$ cat config.mk
export PLATFORM = asap7
export DESIGN_NAME = microwave_timer
export DESIGN_NICKNAME = d
export VERILOG_FILES = /design/src/rtl/microwave_timer.sv
export SDC_FILE = /design/constraint.sdc
export NUM_CORES = 1
export LEC_CHECK = 0
export ABC_AREA = 1
export BUFFER_PORTS_ARGS = -buffer_cell BUFx4_ASAP7_75t_R
export CORE_ASPECT_RATIO = 1.1
export CORE_MARGIN = 2
export CORE_UTILIZATION = 48
export CORNER = WC
export CTS_BUF_LIST = BUFx4_ASAP7_75t_R BUFx8_ASAP7_75t_R
export DETAILED_ROUTE_END_ITERATION = 10
export PLACE_DENSITY = 0.77
export SYNTH_ARGS = -nofsm -noshare
export SYNTH_HDL_FRONTEND = slang
export SYNTH_SLANG_ARGS = --single-unit
$ cat constraint.sdc
# times in ps, capacitances in fF
create_clock -name clk -period 1510 [get_ports clk]
set_clock_uncertainty 15 [all_clocks]
set_input_delay 226.5 -clock clk [delete_from_list [all_inputs] [get_ports clk]]
set_output_delay 226.5 -clock clk [all_outputs]
set_load 1 [all_outputs]
$ cat src/rtl/microwave_timer.sv
// BCD MM:SS countdown timer for the microwave controller: keypad entry while idle,
// one-second countdown while the heating latch is set, and done level/pulse back to control.
module microwave_timer #(
  parameter int unsigned CLK_PER_SEC = 50_000_000,
  parameter int unsigned PRESC_W     = 26
) (
  input  logic       clk,
  input  logic       resetn,
  input  logic       clearn,
  input  logic       load,
  input  logic [3:0] digit,
  input  logic       enable,
  output logic [3:0] min_tens,
  output logic [3:0] min_ones,
  output logic [3:0] sec_tens,
  output logic [3:0] sec_ones,
  output logic       timer_done,
  output logic       done_pulse,
  output logic       running
);

  localparam int unsigned DIGIT_W = 4;
  localparam logic [PRESC_W-1:0] PRESC_MAX = PRESC_W'(CLK_PER_SEC - 1);

  logic [DIGIT_W-1:0] min_tens_q, min_tens_d;
  logic [DIGIT_W-1:0] min_ones_q, min_ones_d;
  logic [DIGIT_W-1:0] sec_tens_q, sec_tens_d;
  logic [DIGIT_W-1:0] sec_ones_q, sec_ones_d;
  logic [PRESC_W-1:0] presc_q, presc_d;
  logic               done_q, done_d;
  logic               pulse_q, pulse_d;
  logic               count_zero_c;
  logic               load_ok_c;

  assign count_zero_c = ({min_tens_q, min_ones_q, sec_tens_q, sec_ones_q} == 16'h0000);
  assign load_ok_c    = load && !enable && (digit <= 4'd9);

  // Next-state: clear > valid digit entry > countdown / zero-start detection
  always_comb begin
    min_tens_d = min_tens_q;
    min_ones_d = min_ones_q;
    sec_tens_d = sec_tens_q;
    sec_ones_d = sec_ones_q;
    presc_d    = presc_q;
    done_d     = done_q;

    if (!clearn) begin
      min_tens_d = '0;
      min_ones_d = '0;
      sec_tens_d = '0;
      sec_ones_d = '0;
      presc_d    = '0;
      done_d     = 1'b0;
    end else if (load_ok_c) begin
      min_tens_d = min_ones_q;
      min_ones_d = sec_tens_q;
      sec_tens_d = sec_ones_q;
      sec_ones_d = digit;
      presc_d    = '0;
      done_d     = 1'b0;
    end else if (enable && !done_q) begin
      if (count_zero_c) begin
        done_d = 1'b1;
      end else if (presc_q == PRESC_MAX) begin
        presc_d = '0;
        // Borrow normalises seconds-tens to 5, so entries like 0:90 count down naturally
        if (sec_ones_q != 4'd0) begin
          sec_ones_d = sec_ones_q - 4'd1;
        end else begin
          sec_ones_d = 4'd9;
          if (sec_tens_q != 4'd0) begin
            sec_tens_d = sec_tens_q - 4'd1;
          end else begin
            sec_tens_d = 4'd5;
            if (min_ones_q != 4'd0) begin
              min_ones_d = min_ones_q - 4'd1;
            end else begin
              min_ones_d = 4'd9;
              min_tens_d = min_tens_q - 4'd1;
            end
          end
        end
        if ({min_tens_d, min_ones_d, sec_tens_d, sec_ones_d} == 16'h0000) begin
          done_d = 1'b1;
        end
      end else begin
        presc_d = presc_q + PRESC_W'(1);
      end
    end

    pulse_d = done_d && !done_q;
  end

  always_ff @(posedge clk or negedge resetn) begin
    if (!resetn) begin
      min_tens_q <= '0;
      min_ones_q <= '0;
      sec_tens_q <= '0;
      sec_ones_q <= '0;
      presc_q    <= '0;
      done_q     <= 1'b0;
      pulse_q    <= 1'b0;
    end else begin
      min_tens_q <= min_tens_d;
      min_ones_q <= min_ones_d;
      sec_tens_q <= sec_tens_d;
      sec_ones_q <= sec_ones_d;
      presc_q    <= presc_d;
      done_q     <= done_d;
      pulse_q    <= pulse_d;
    end
  end

  assign min_tens   = min_tens_q;
  assign min_ones   = min_ones_q;
  assign sec_tens   = sec_tens_q;
  assign sec_ones   = sec_ones_q;
  assign timer_done = done_q;
  assign done_pulse = pulse_q;
  assign running    = enable && !done_q && !count_zero_c;

endmodule

==> impl_metrics.tcl, run 1 <==
set metrics [dict create \
    p_per_area_mw_per_mm2 2260 \
    yosysSeqAreaShare_pct 36.1 \
    yosysUniqueCellTypes 31 \
    cp_data_required_time_ps 1571 \
    cts_made_buffers 5 \
    hold_buffers 0 \
    r2r_slack_ps 723 \
    peakVddDrop_v 0.000919 \
    area_growth_pct 13.3 \
    endpoint_kind "flop" \
    drtPass1Iterations 2 \
    max-slew-margin-rel_pct 38.1 \
    nFillCells 503 \
    async_flop_share_pct 100 \
    drv_slew 0 \
    tightestPinTransition_ps 198 \
    grt_max_degree 45 \
    drtAntennaViolNets 0 \
    clock_latency_ps 83 \
    cp_max_fo 24 \
    die_h_um 14.3 \
    postCtsSetupRepairBufs 0 \
    diodes 0 \
    tritoncts "built" \
    port_buffers 27 \
    maxCapViolations 0 \
    io_pins 28 \
    worstHoldPathType "flop to flop" \
    p_leak_uw 0.524 \
    min_period_over_period_pct 52.1 \
    design_area_um2 52.3 \
    tns_ps 0 \
    dr_wl_m4_um 84 \
    drt-m2-wl_um 337 \
    stdcell_count 490 \
    gp_congestion 0.565 \
    die-area_um2 191 \
    avgSynthCellArea_um2 0.132 \
    arrival_ps 848 \
    hpwl_um 653 \
    finalSetupViolations 0 \
    status "finished, final reports clean" \
    cpMostUsedCell "NAND2x2" \
    critPathLaunchType "flop" \
    rsz0062_at_grt "false" \
    synth-main-ff-cell "DFFASRHQNx1" \
    vias 3141 \
    clock.fmax_mhz 1270 \
    grt_first_pass_wirelength_um 1420 \
    detail_route.wirelength_um 852 \
    grt_pass1_vias 2900 \
    die_w_um 13.3 \
    grt_overflow 0 \
    cts_resized 0 \
    hold_viol_final 0 \
    wire_per_inst_um 1.74 \
    drive_above_1_share_pct 22.8 \
    wl_m3_um 412 \
    path_class "flop to flop" \
    clk_pin_slew_ps 39 \
    vias_per_cell 6.41 \
    htreeDepth 2 \
    place_inst 483 \
    postLayoutCoreUtil_pct 56.3 \
    synth_seq_cells 44 \
    critPathTopFamily "simple AND/OR/NAND/NOR gates" \
    clock-root-buffer "BUFx4" \
    numClockSinks 44 \
    initialDrtViolationCount 79 \
    critical_path.max_stage_delay_ps 137 \
    path_buf_inv 1 \
    synth_area_um2 46.1 \
    num-nets-final 425 \
    seq_area_um2 16.7 \
    clockBufferDepth 2 \
    num_rows 37 \
    fin_crit_ps 787 \
    drc 0 \
    grtUsageTotal_pct 5.60 \
    synthCells 349 \
    start_util_pct 49.7 \
    p_total_uw 118 \
    ys_warn_count 1 \
    multi_input_area_um2 25.6 \
    cp_slowest_cell "DFFASRHQNx1" \
    placed_cell_area_um2 51.6 \
    core_um2 92.8 \
    cp_cell_sequence "NAND2x2 > NOR2x2 > NAND2x2 > NOR2x2 > NAND2x2 > OAI21x1 > NAND2x2 > NAND2x2 > INVx2 > AO21x1 > NOR2x1" \
]
==> registers in the layout (all words and copies together) (netlist names) <==
register,cells
done_pulse,1
min_ones,4
sec_tens,4
sec_ones,4
presc_q,26
timer_done,1
min_tens,4
==> synth_stat cells (5+ instances only) <==
| cell type | n | area share, % |
|---|---|---|
| NOR3x1 | 9 | 3.1 |
| AO21x1 | 33 | 6.3 |
| NOR2x1 | 34 | 6.4 |
| INVx1 | 49 | 4.6 |
| AOI21x1 | 9 | 2.3 |
| INVx2 | 5 | 0.63 |
| OAI21x1 | 18 | 4.5 |
| OA21x2 | 7 | 1.5 |
| AND3x1 | 18 | 3.4 |
| NOR2x2 | 8 | 2.5 |
| NAND2x2 | 11 | 3.5 |
| NAND2x1 | 34 | 6.4 |
| NAND3x1 | 6 | 2.1 |
| AND2x2 | 20 | 3.8 |
| OAI22x1 | 10 | 3.2 |
| DFFASRHQNx1 | 44 | 36 |
==> metrics by stage <==
step	worst slack, ps	hold WS (ps)
2_1_floorplan	908	71.3
3_3_place_gp	650	74.3
3_5_place_dp	637	75.6
4_1_cts	729	75.1
5_1_grt	691	80.3
6_report	723	74.0
==> cells in the final DEF (no fill, tap or decap) <==
cell type and n:
AND3x1 18, AND4x1 3, AND2x4 1, NOR3x1 9, OA21x2 7, AND2x2 20
AND3x2 3, NAND3x1 6, BUFx4 33, NAND2x1 34, NOR2x1 34, INVx2 6
OR3x1 4, TIEHIx1 44, NAND3x2 1, XOR2x2 4, INVx1 49, AO21x1 33
AO32x1 3, OAI21x1 18, OR4x1 1, AOI221x1 2, OR2x2 1, NAND2x2 11
DFFASRHQNx1 44, NOR2x2 8, OAI22x1 10, AOI21x1 9
==> report_power, final <==
part / leakage [uW] / switching [uW] / total (uW) / internal [uW]
Sequential: 0.0832 / 8.04 / 32.9 / 24.8
Combinational: 0.430 / 38.1 / 70.8 / 32.3
Clock: 0.0106 / 8.47 / 14.2 / 5.76
Total: 0.524 / 54.6 / 118 / 62.8
==> worst reg2reg max path, stage by stage (launching register included) <==
cell and delay, ps:
DFFASRHQNx1 137, NAND2x2 47, NOR2x2 36, NAND2x2 38, NOR2x2 37, NAND2x2 28
OAI21x1 37, NAND2x2 93, NAND2x2 116, INVx2 126, AO21x1 55, NOR2x1 16
==> logic make-up after synthesis <==
logic type                count (synthesis)  synth area share, %
and+or+nand+nor                         154                 34.8
AOI/OAI and AO/OA                        82                 19.4
buffers and inverters                    64                 8.18
DFF                                      44                 36.1
xor gates and xnor gates                  4                 1.39
other                                     1               0.0948
==> cell type report <==
class                           count  share of cell area [%]
Inverter                           54                    4.66
Tie cell                           44                    3.68
Sequential cell                    44                    31.9
Tap cell                           74                    4.13
Clock buffer                        6                    1.17
Clock inverter                      1                   0.112
Timing Repair Buffer               27                    5.27
Multi-Input combinational cell    240                    49.1
==> metal layers <==
layer,global-route usage (%),vias to the layer above,part of all wire [%]
M1,-,1220,-
M2,13.2,1751,40
M3,10.7,147,48
M4,2.03,23,9.9
M5,1.35,0,2.0
M6,0,0,0
M7,0,-,0
==> worst paths after layout <==
path / startpoint / endpoint / depth (start not counted)
worst max-delay path: sec_tens[0] / presc_q[5] / 11
worst min-delay path: timer_done / timer_done / 1
worst max register to register: sec_tens[0] / presc_q[5] / 11
worst min register to register: timer_done / timer_done / 1
max in group asynchronous: resetn / sec_ones[1] / 1
min in group asynchronous: resetn / presc_q[13] / 1
Note: power is estimated with default switching activity, not from simulation.
==> run 2: changes to the inputs <==
ABC_AREA = 0   (was 1)
clock period = 750 ps   (was 1510 ps; I/O delays follow)
==> impl_metrics.tcl, run 2 <==
set metrics [dict create \
    num_rows 36 \
    fin_crit_ps 654 \
    detail_route.wirelength_um 864 \
    min_period_over_period_pct 87.2 \
    peakVddDrop_v 0.00140 \
    largest_register_ffs 26 \
    die_h_um 13.9 \
    tns_ps 0 \
    endpoint_kind "flop" \
    synth-main-ff-cell "DFFASRHQNx1" \
    vias_per_cell 7.20 \
    seq_area_um2 16.7 \
    crit_start "presc_q[1]" \
    status "finished, final reports clean" \
    regMostFlops "presc_q" \
    grt_max_degree 45 \
    maxCapViolations 0 \
    clockBufferDepth 2 \
    tightestPinTransition_ps 272 \
    hold_viol_final 0 \
    clock_latency_ps 86 \
    htreeDepth 2 \
    core_um2 86.6 \
    p_leak_uw 0.495 \
    r2r_slack_ps 96 \
    rr_startpoint "presc_q[1]" \
    placed_cell_area_um2 47.2 \
    wl_m3_um 455 \
    busiest_layer "M2" \
    drive_above_1_share_pct 26.6 \
    vias 3177 \
    gp_congestion 0.565 \
    wire_per_inst_um 1.96 \
    port_buffers 27 \
    ys_warn_count 1 \
    grtUsagem2_pct 12.9 \
    p_per_area_mw_per_mm2 3720 \
    io_pins 28 \
    tritoncts "built" \
    synth_seq_cells 44 \
    avgSynthCellArea_um2 0.135 \
    max-slew-margin-rel_pct 15.1 \
    cts_made_buffers 5 \
    hpwl_um 631 \
    rsz0062_at_grt "false" \
    dr_wl_m4_um 84 \
    num-nets-final 377 \
    cp_max_fo 10 \
    grt_pass1_vias 2961 \
    cts_resized 0 \
    grtUsagem3_pct 12.5 \
    arrival_ps 696 \
    drv_slew 0 \
    synthTopCellsByArea "DFFASRHQNx1, AO21x1, AND3x1" \
    cp_data_required_time_ps 792 \
    multi_input_area_um2 22.3 \
    drc 0 \
    worstHoldPathType "input port to async pin" \
    numClockSinks 44 \
    grt_first_pass_wirelength_um 1420 \
    drtAntennaViolNets 0 \
    start_util_pct 49.4 \
    finalSetupViolations 0 \
    yosys-top-cells-count "DFFASRHQNx1, AO21x1, BUFx2, INVx1, AND3x1" \
    clk_pin_slew_ps 41 \
    grt_overflow 0 \
    globalRoutem4Util_pct 1.94 \
    yosysSeqAreaShare_pct 39.0 \
    synthCells 317 \
    design_area_um2 48.0 \
    yosysUniqueCellTypes 32 \
    path_class "flop to flop" \
    synth_top_area_share_pct 39.0 \
    p_total_uw 179 \
    r2r.worst_path.cells 6 \
    postCtsSetupRepairBufs 0 \
    drtPass1Iterations 2 \
    diodes 0 \
    final_cell_mix "DFFASRHQNx1, TIEHIx1, BUFx4" \
    synth_area_um2 42.7 \
    async_flop_share_pct 100 \
    die_w_um 13.0 \
    clock.fmax_mhz 1530 \
    clock-root-buffer "BUFx4" \
    area_growth_pct 12.3 \
    synth_top_cell_by_area "DFFASRHQNx1" \
    drt-m2-wl_um 311 \
    regToRegEndpoint "presc_q[21]" \
    hold_buffers 0 \
    nFillCells 481 \
    die-area_um2 181 \
    critPathLaunchType "flop" \
    synth_most_common_cell "DFFASRHQNx1" \
    initialDrtViolationCount 114 \
    grtUsageTotal_pct 5.87 \
]
-- run 2: changes by cell type in the layout (fill, tap and decap cells not counted), moves of 8 or more --
cell | previous run | this run
INVx1 | 49 | 26
NOR2x1 | 34 | 11
NAND2x1 | 34 | 14
OR3x1 | 4 | 18
OA211x2 | 0 | 12
NAND2x2 | 11 | 0
AND5x1 | 0 | 8
AOI21x1 | 9 | 1
NOR2x2 | 8 | 0
OAI22x1 | 10 | 2
-- run 2: logic make-up (layout without fill, tap and decap cells) --
logic type | count (synthesis) | in the layout | synth area share, %
AO/OA/AOI/OAI | 87 | 87 | 22.2
XOR/XNOR | 9 | 9 | 3.38
buffers and inverters | 57 | 66 | 8.80
flip-flops | 44 | 44 | 39.0
other | 1 | 44 | 0.102
AND/OR/NAND/NOR | 119 | 119 | 26.5
-- run 2: critical path, stage by stage, from the launching register on --
cell and delay [ps]:
DFFASRHQNx1 121, OR4x1 86, OR4x1 93, OR5x1 102
OR4x1 110, XOR2x2 70, AND2x2 28
-- run 2: power by group --
part | internal [uW] | switching [uW]
clock | 11.3 | 20.0
combinational | 46.2 | 40.4
sequential | 47.6 | 12.9
total | 105 | 73.3
-- run 2: through the flow --
step                      worst slack, ps  util [%]  cells  hold WS, ps
after floorplan                       137         -    360         69.3
after global placement                108      54.5    433         74.9
after detailed placement              104      54.5    433         74.6
after CTS                            99.9      55.4    441         41.5
after global routing                 82.3      55.4    441         41.1
final                                96.3      55.4    441         38.6
-- run 2: worst max-delay path by stage --
stage | endpoint | slack (ps) | cells past startpoint
after floorplan | presc_q[22] | 137 | 9
after global placement | presc_q[21] | 108 | 6
after detailed placement | presc_q[21] | 104 | 6
after CTS | presc_q[21] | 100 | 6
after global routing | presc_q[21] | 82 | 6
final | presc_q[21] | 96 | 6
-- run 2: area by class of cell --
cell class,count,share of cell area (%)
Timing Repair Buffer,32,6.50
Clock inverter,3,0.577
Multi-Input combinational cell,215,46.4
Sequential cell,44,34.7
Tap cell,72,4.37
Inverter,26,2.37
Clock buffer,5,1.06
Tie cell,44,4.01
-- run 2: routing by layer --
metal  up-vias  share of wire, %
M7           -                 0
M6           0                 0
M5           0               1.5
M4          19               9.7
M3         183                53
M2        1788                36
M1        1187                 -
==> run 3: changes to the inputs <==
==> constraint.sdc (replaced) <==
# times in ps, capacitances in fF
create_clock -name clk -period 750 [get_ports clk]
set_clock_uncertainty 15 [all_clocks]
set_input_delay 150 -clock clk [delete_from_list [all_inputs] [get_ports clk]]
set_output_delay 150 -clock clk [all_outputs]
set_load 1 [all_outputs]
==> impl_metrics.tcl, run 3 (same netlist as run 2, synthesis figures left out) <==
set metrics [dict create \
    worstHoldPathType "flop to flop" \
    status "finished, final reports clean" \
    area_growth_pct 12.2 \
    numClockSinks 44 \
    crit_start "presc_q[1]" \
    die_w_um 13.0 \
    htreeDepth 2 \
    clock-root-buffer "BUFx4" \
    io_pins 28 \
    p_leak_uw 0.494 \
    postCtsSetupRepairBufs 0 \
    port_buffers 27 \
    drive_above_1_share_pct 26.6 \
    tritoncts "built" \
    tightestPinTransition_ps 279 \
    rsz0062_at_grt "false" \
    drc 0 \
    tns_ps 0 \
    core_um2 86.6 \
    hpwl_um 625 \
    arrival_ps 694 \
    num-nets-final 377 \
    grt_max_degree 45 \
    rr_startpoint "presc_q[1]" \
    path_class "flop to flop" \
    fin_crit_ps 654 \
    endpoint_kind "flop" \
    cts_made_buffers 5 \
    grt_pass1_vias 2948 \
    wire_per_inst_um 1.97 \
    cp_data_required_time_ps 790 \
    cp_max_fo 10 \
    grtUsageTotal_pct 5.93 \
    drtPass1Iterations 2 \
    die_h_um 13.9 \
    dr_wl_m4_um 74 \
    clock_latency_ps 82 \
    num_rows 36 \
    clk_pin_slew_ps 38 \
    clockBufferDepth 2 \
    drt-m2-wl_um 322 \
    drtAntennaViolNets 0 \
    final_cell_mix "DFFASRHQNx1, TIEHIx1, BUFx4" \
    p_per_area_mw_per_mm2 3700 \
    largest_register_ffs 26 \
    regMostFlops "presc_q" \
    whs_ps 75.2 \
    critPathLaunchType "flop" \
    min_period_over_period_pct 87.2 \
    start_util_pct 49.4 \
    r2r_slack_ps 96 \
    peakVddDrop_v 0.00113 \
    wl_m3_um 454 \
    hold_viol_final 0 \
    clock.fmax_mhz 1530 \
    vias_per_cell 7.20 \
    gp_congestion 0.562 \
    drv_slew 0 \
    design_area_um2 48.0 \
    grt_first_pass_wirelength_um 1440 \
    placed_cell_area_um2 47.2 \
    finalSetupViolations 0 \
    diodes 0 \
    p_total_uw 178 \
    die-area_um2 181 \
    initialDrtViolationCount 82 \
    hold_path_startpoint "presc_q[12]" \
    hold_buffers 0 \
    grt_overflow 0 \
    detail_route.wirelength_um 867 \
    cts_resized 0 \
    max-slew-margin-rel_pct 12.9 \
    vias 3174 \
    maxCapViolations 0 \
]
run 3: final timing paths:
kind / depth (start not counted) / to
worst max-delay path: 6 / presc_q[21]
min in group asynchronous: 1 / presc_q[5]
worst min-delay path: 1 / presc_q[12]
worst max register to register: 6 / presc_q[21]
max in group asynchronous: 1 / presc_q[23]
worst min register to register: 1 / presc_q[12]
run 3: worst max-delay path: stages, from the launching register on:
cell         delay (ps)
DFFASRHQNx1         121
OR4x1                86
OR4x1                94
OR5x1               102
OR4x1               109
XOR2x2               70
AND2x2               28
run 3: layout make-up:
type,instances,area [um2]
well taps,72,2.10
inverters,26,1.14
multi-input cells,215,22.3
clock buffers,6,0.612
flip-flops and latches,44,16.7
tie cells,44,1.92
clock inverters,2,0.131
fillers,463,38.6
repair buffers,32,3.13
run 3: power by group:
group / switching, uW / leakage, uW / internal, uW
sequential: 13.0 / 0.0838 / 47.6
combinational: 40.6 / 0.399 / 46.2
clock: 17.7 / 0.0117 / 12.0
total: 71.3 / 0.494 / 106
run 3: routing by layer:
metal  share of wire [%]  global-route usage [%]
M7                     0                       0
M6                     0                       0
M2                    37                    13.4
M3                    52                    12.3
M5                   1.8                    1.34
M4                   8.5                    1.71
run 3: per-stage QoR:
stage | util (%) | std cells | setup WS [ps]
2_1_floorplan | - | 360 | 137
3_3_place_gp | 54.5 | 433 | 112
3_5_place_dp | 54.5 | 433 | 104
4_1_cts | 55.4 | 441 | 101
5_1_grt | 55.4 | 441 | 86.0
6_report | 55.4 | 441 | 96.1
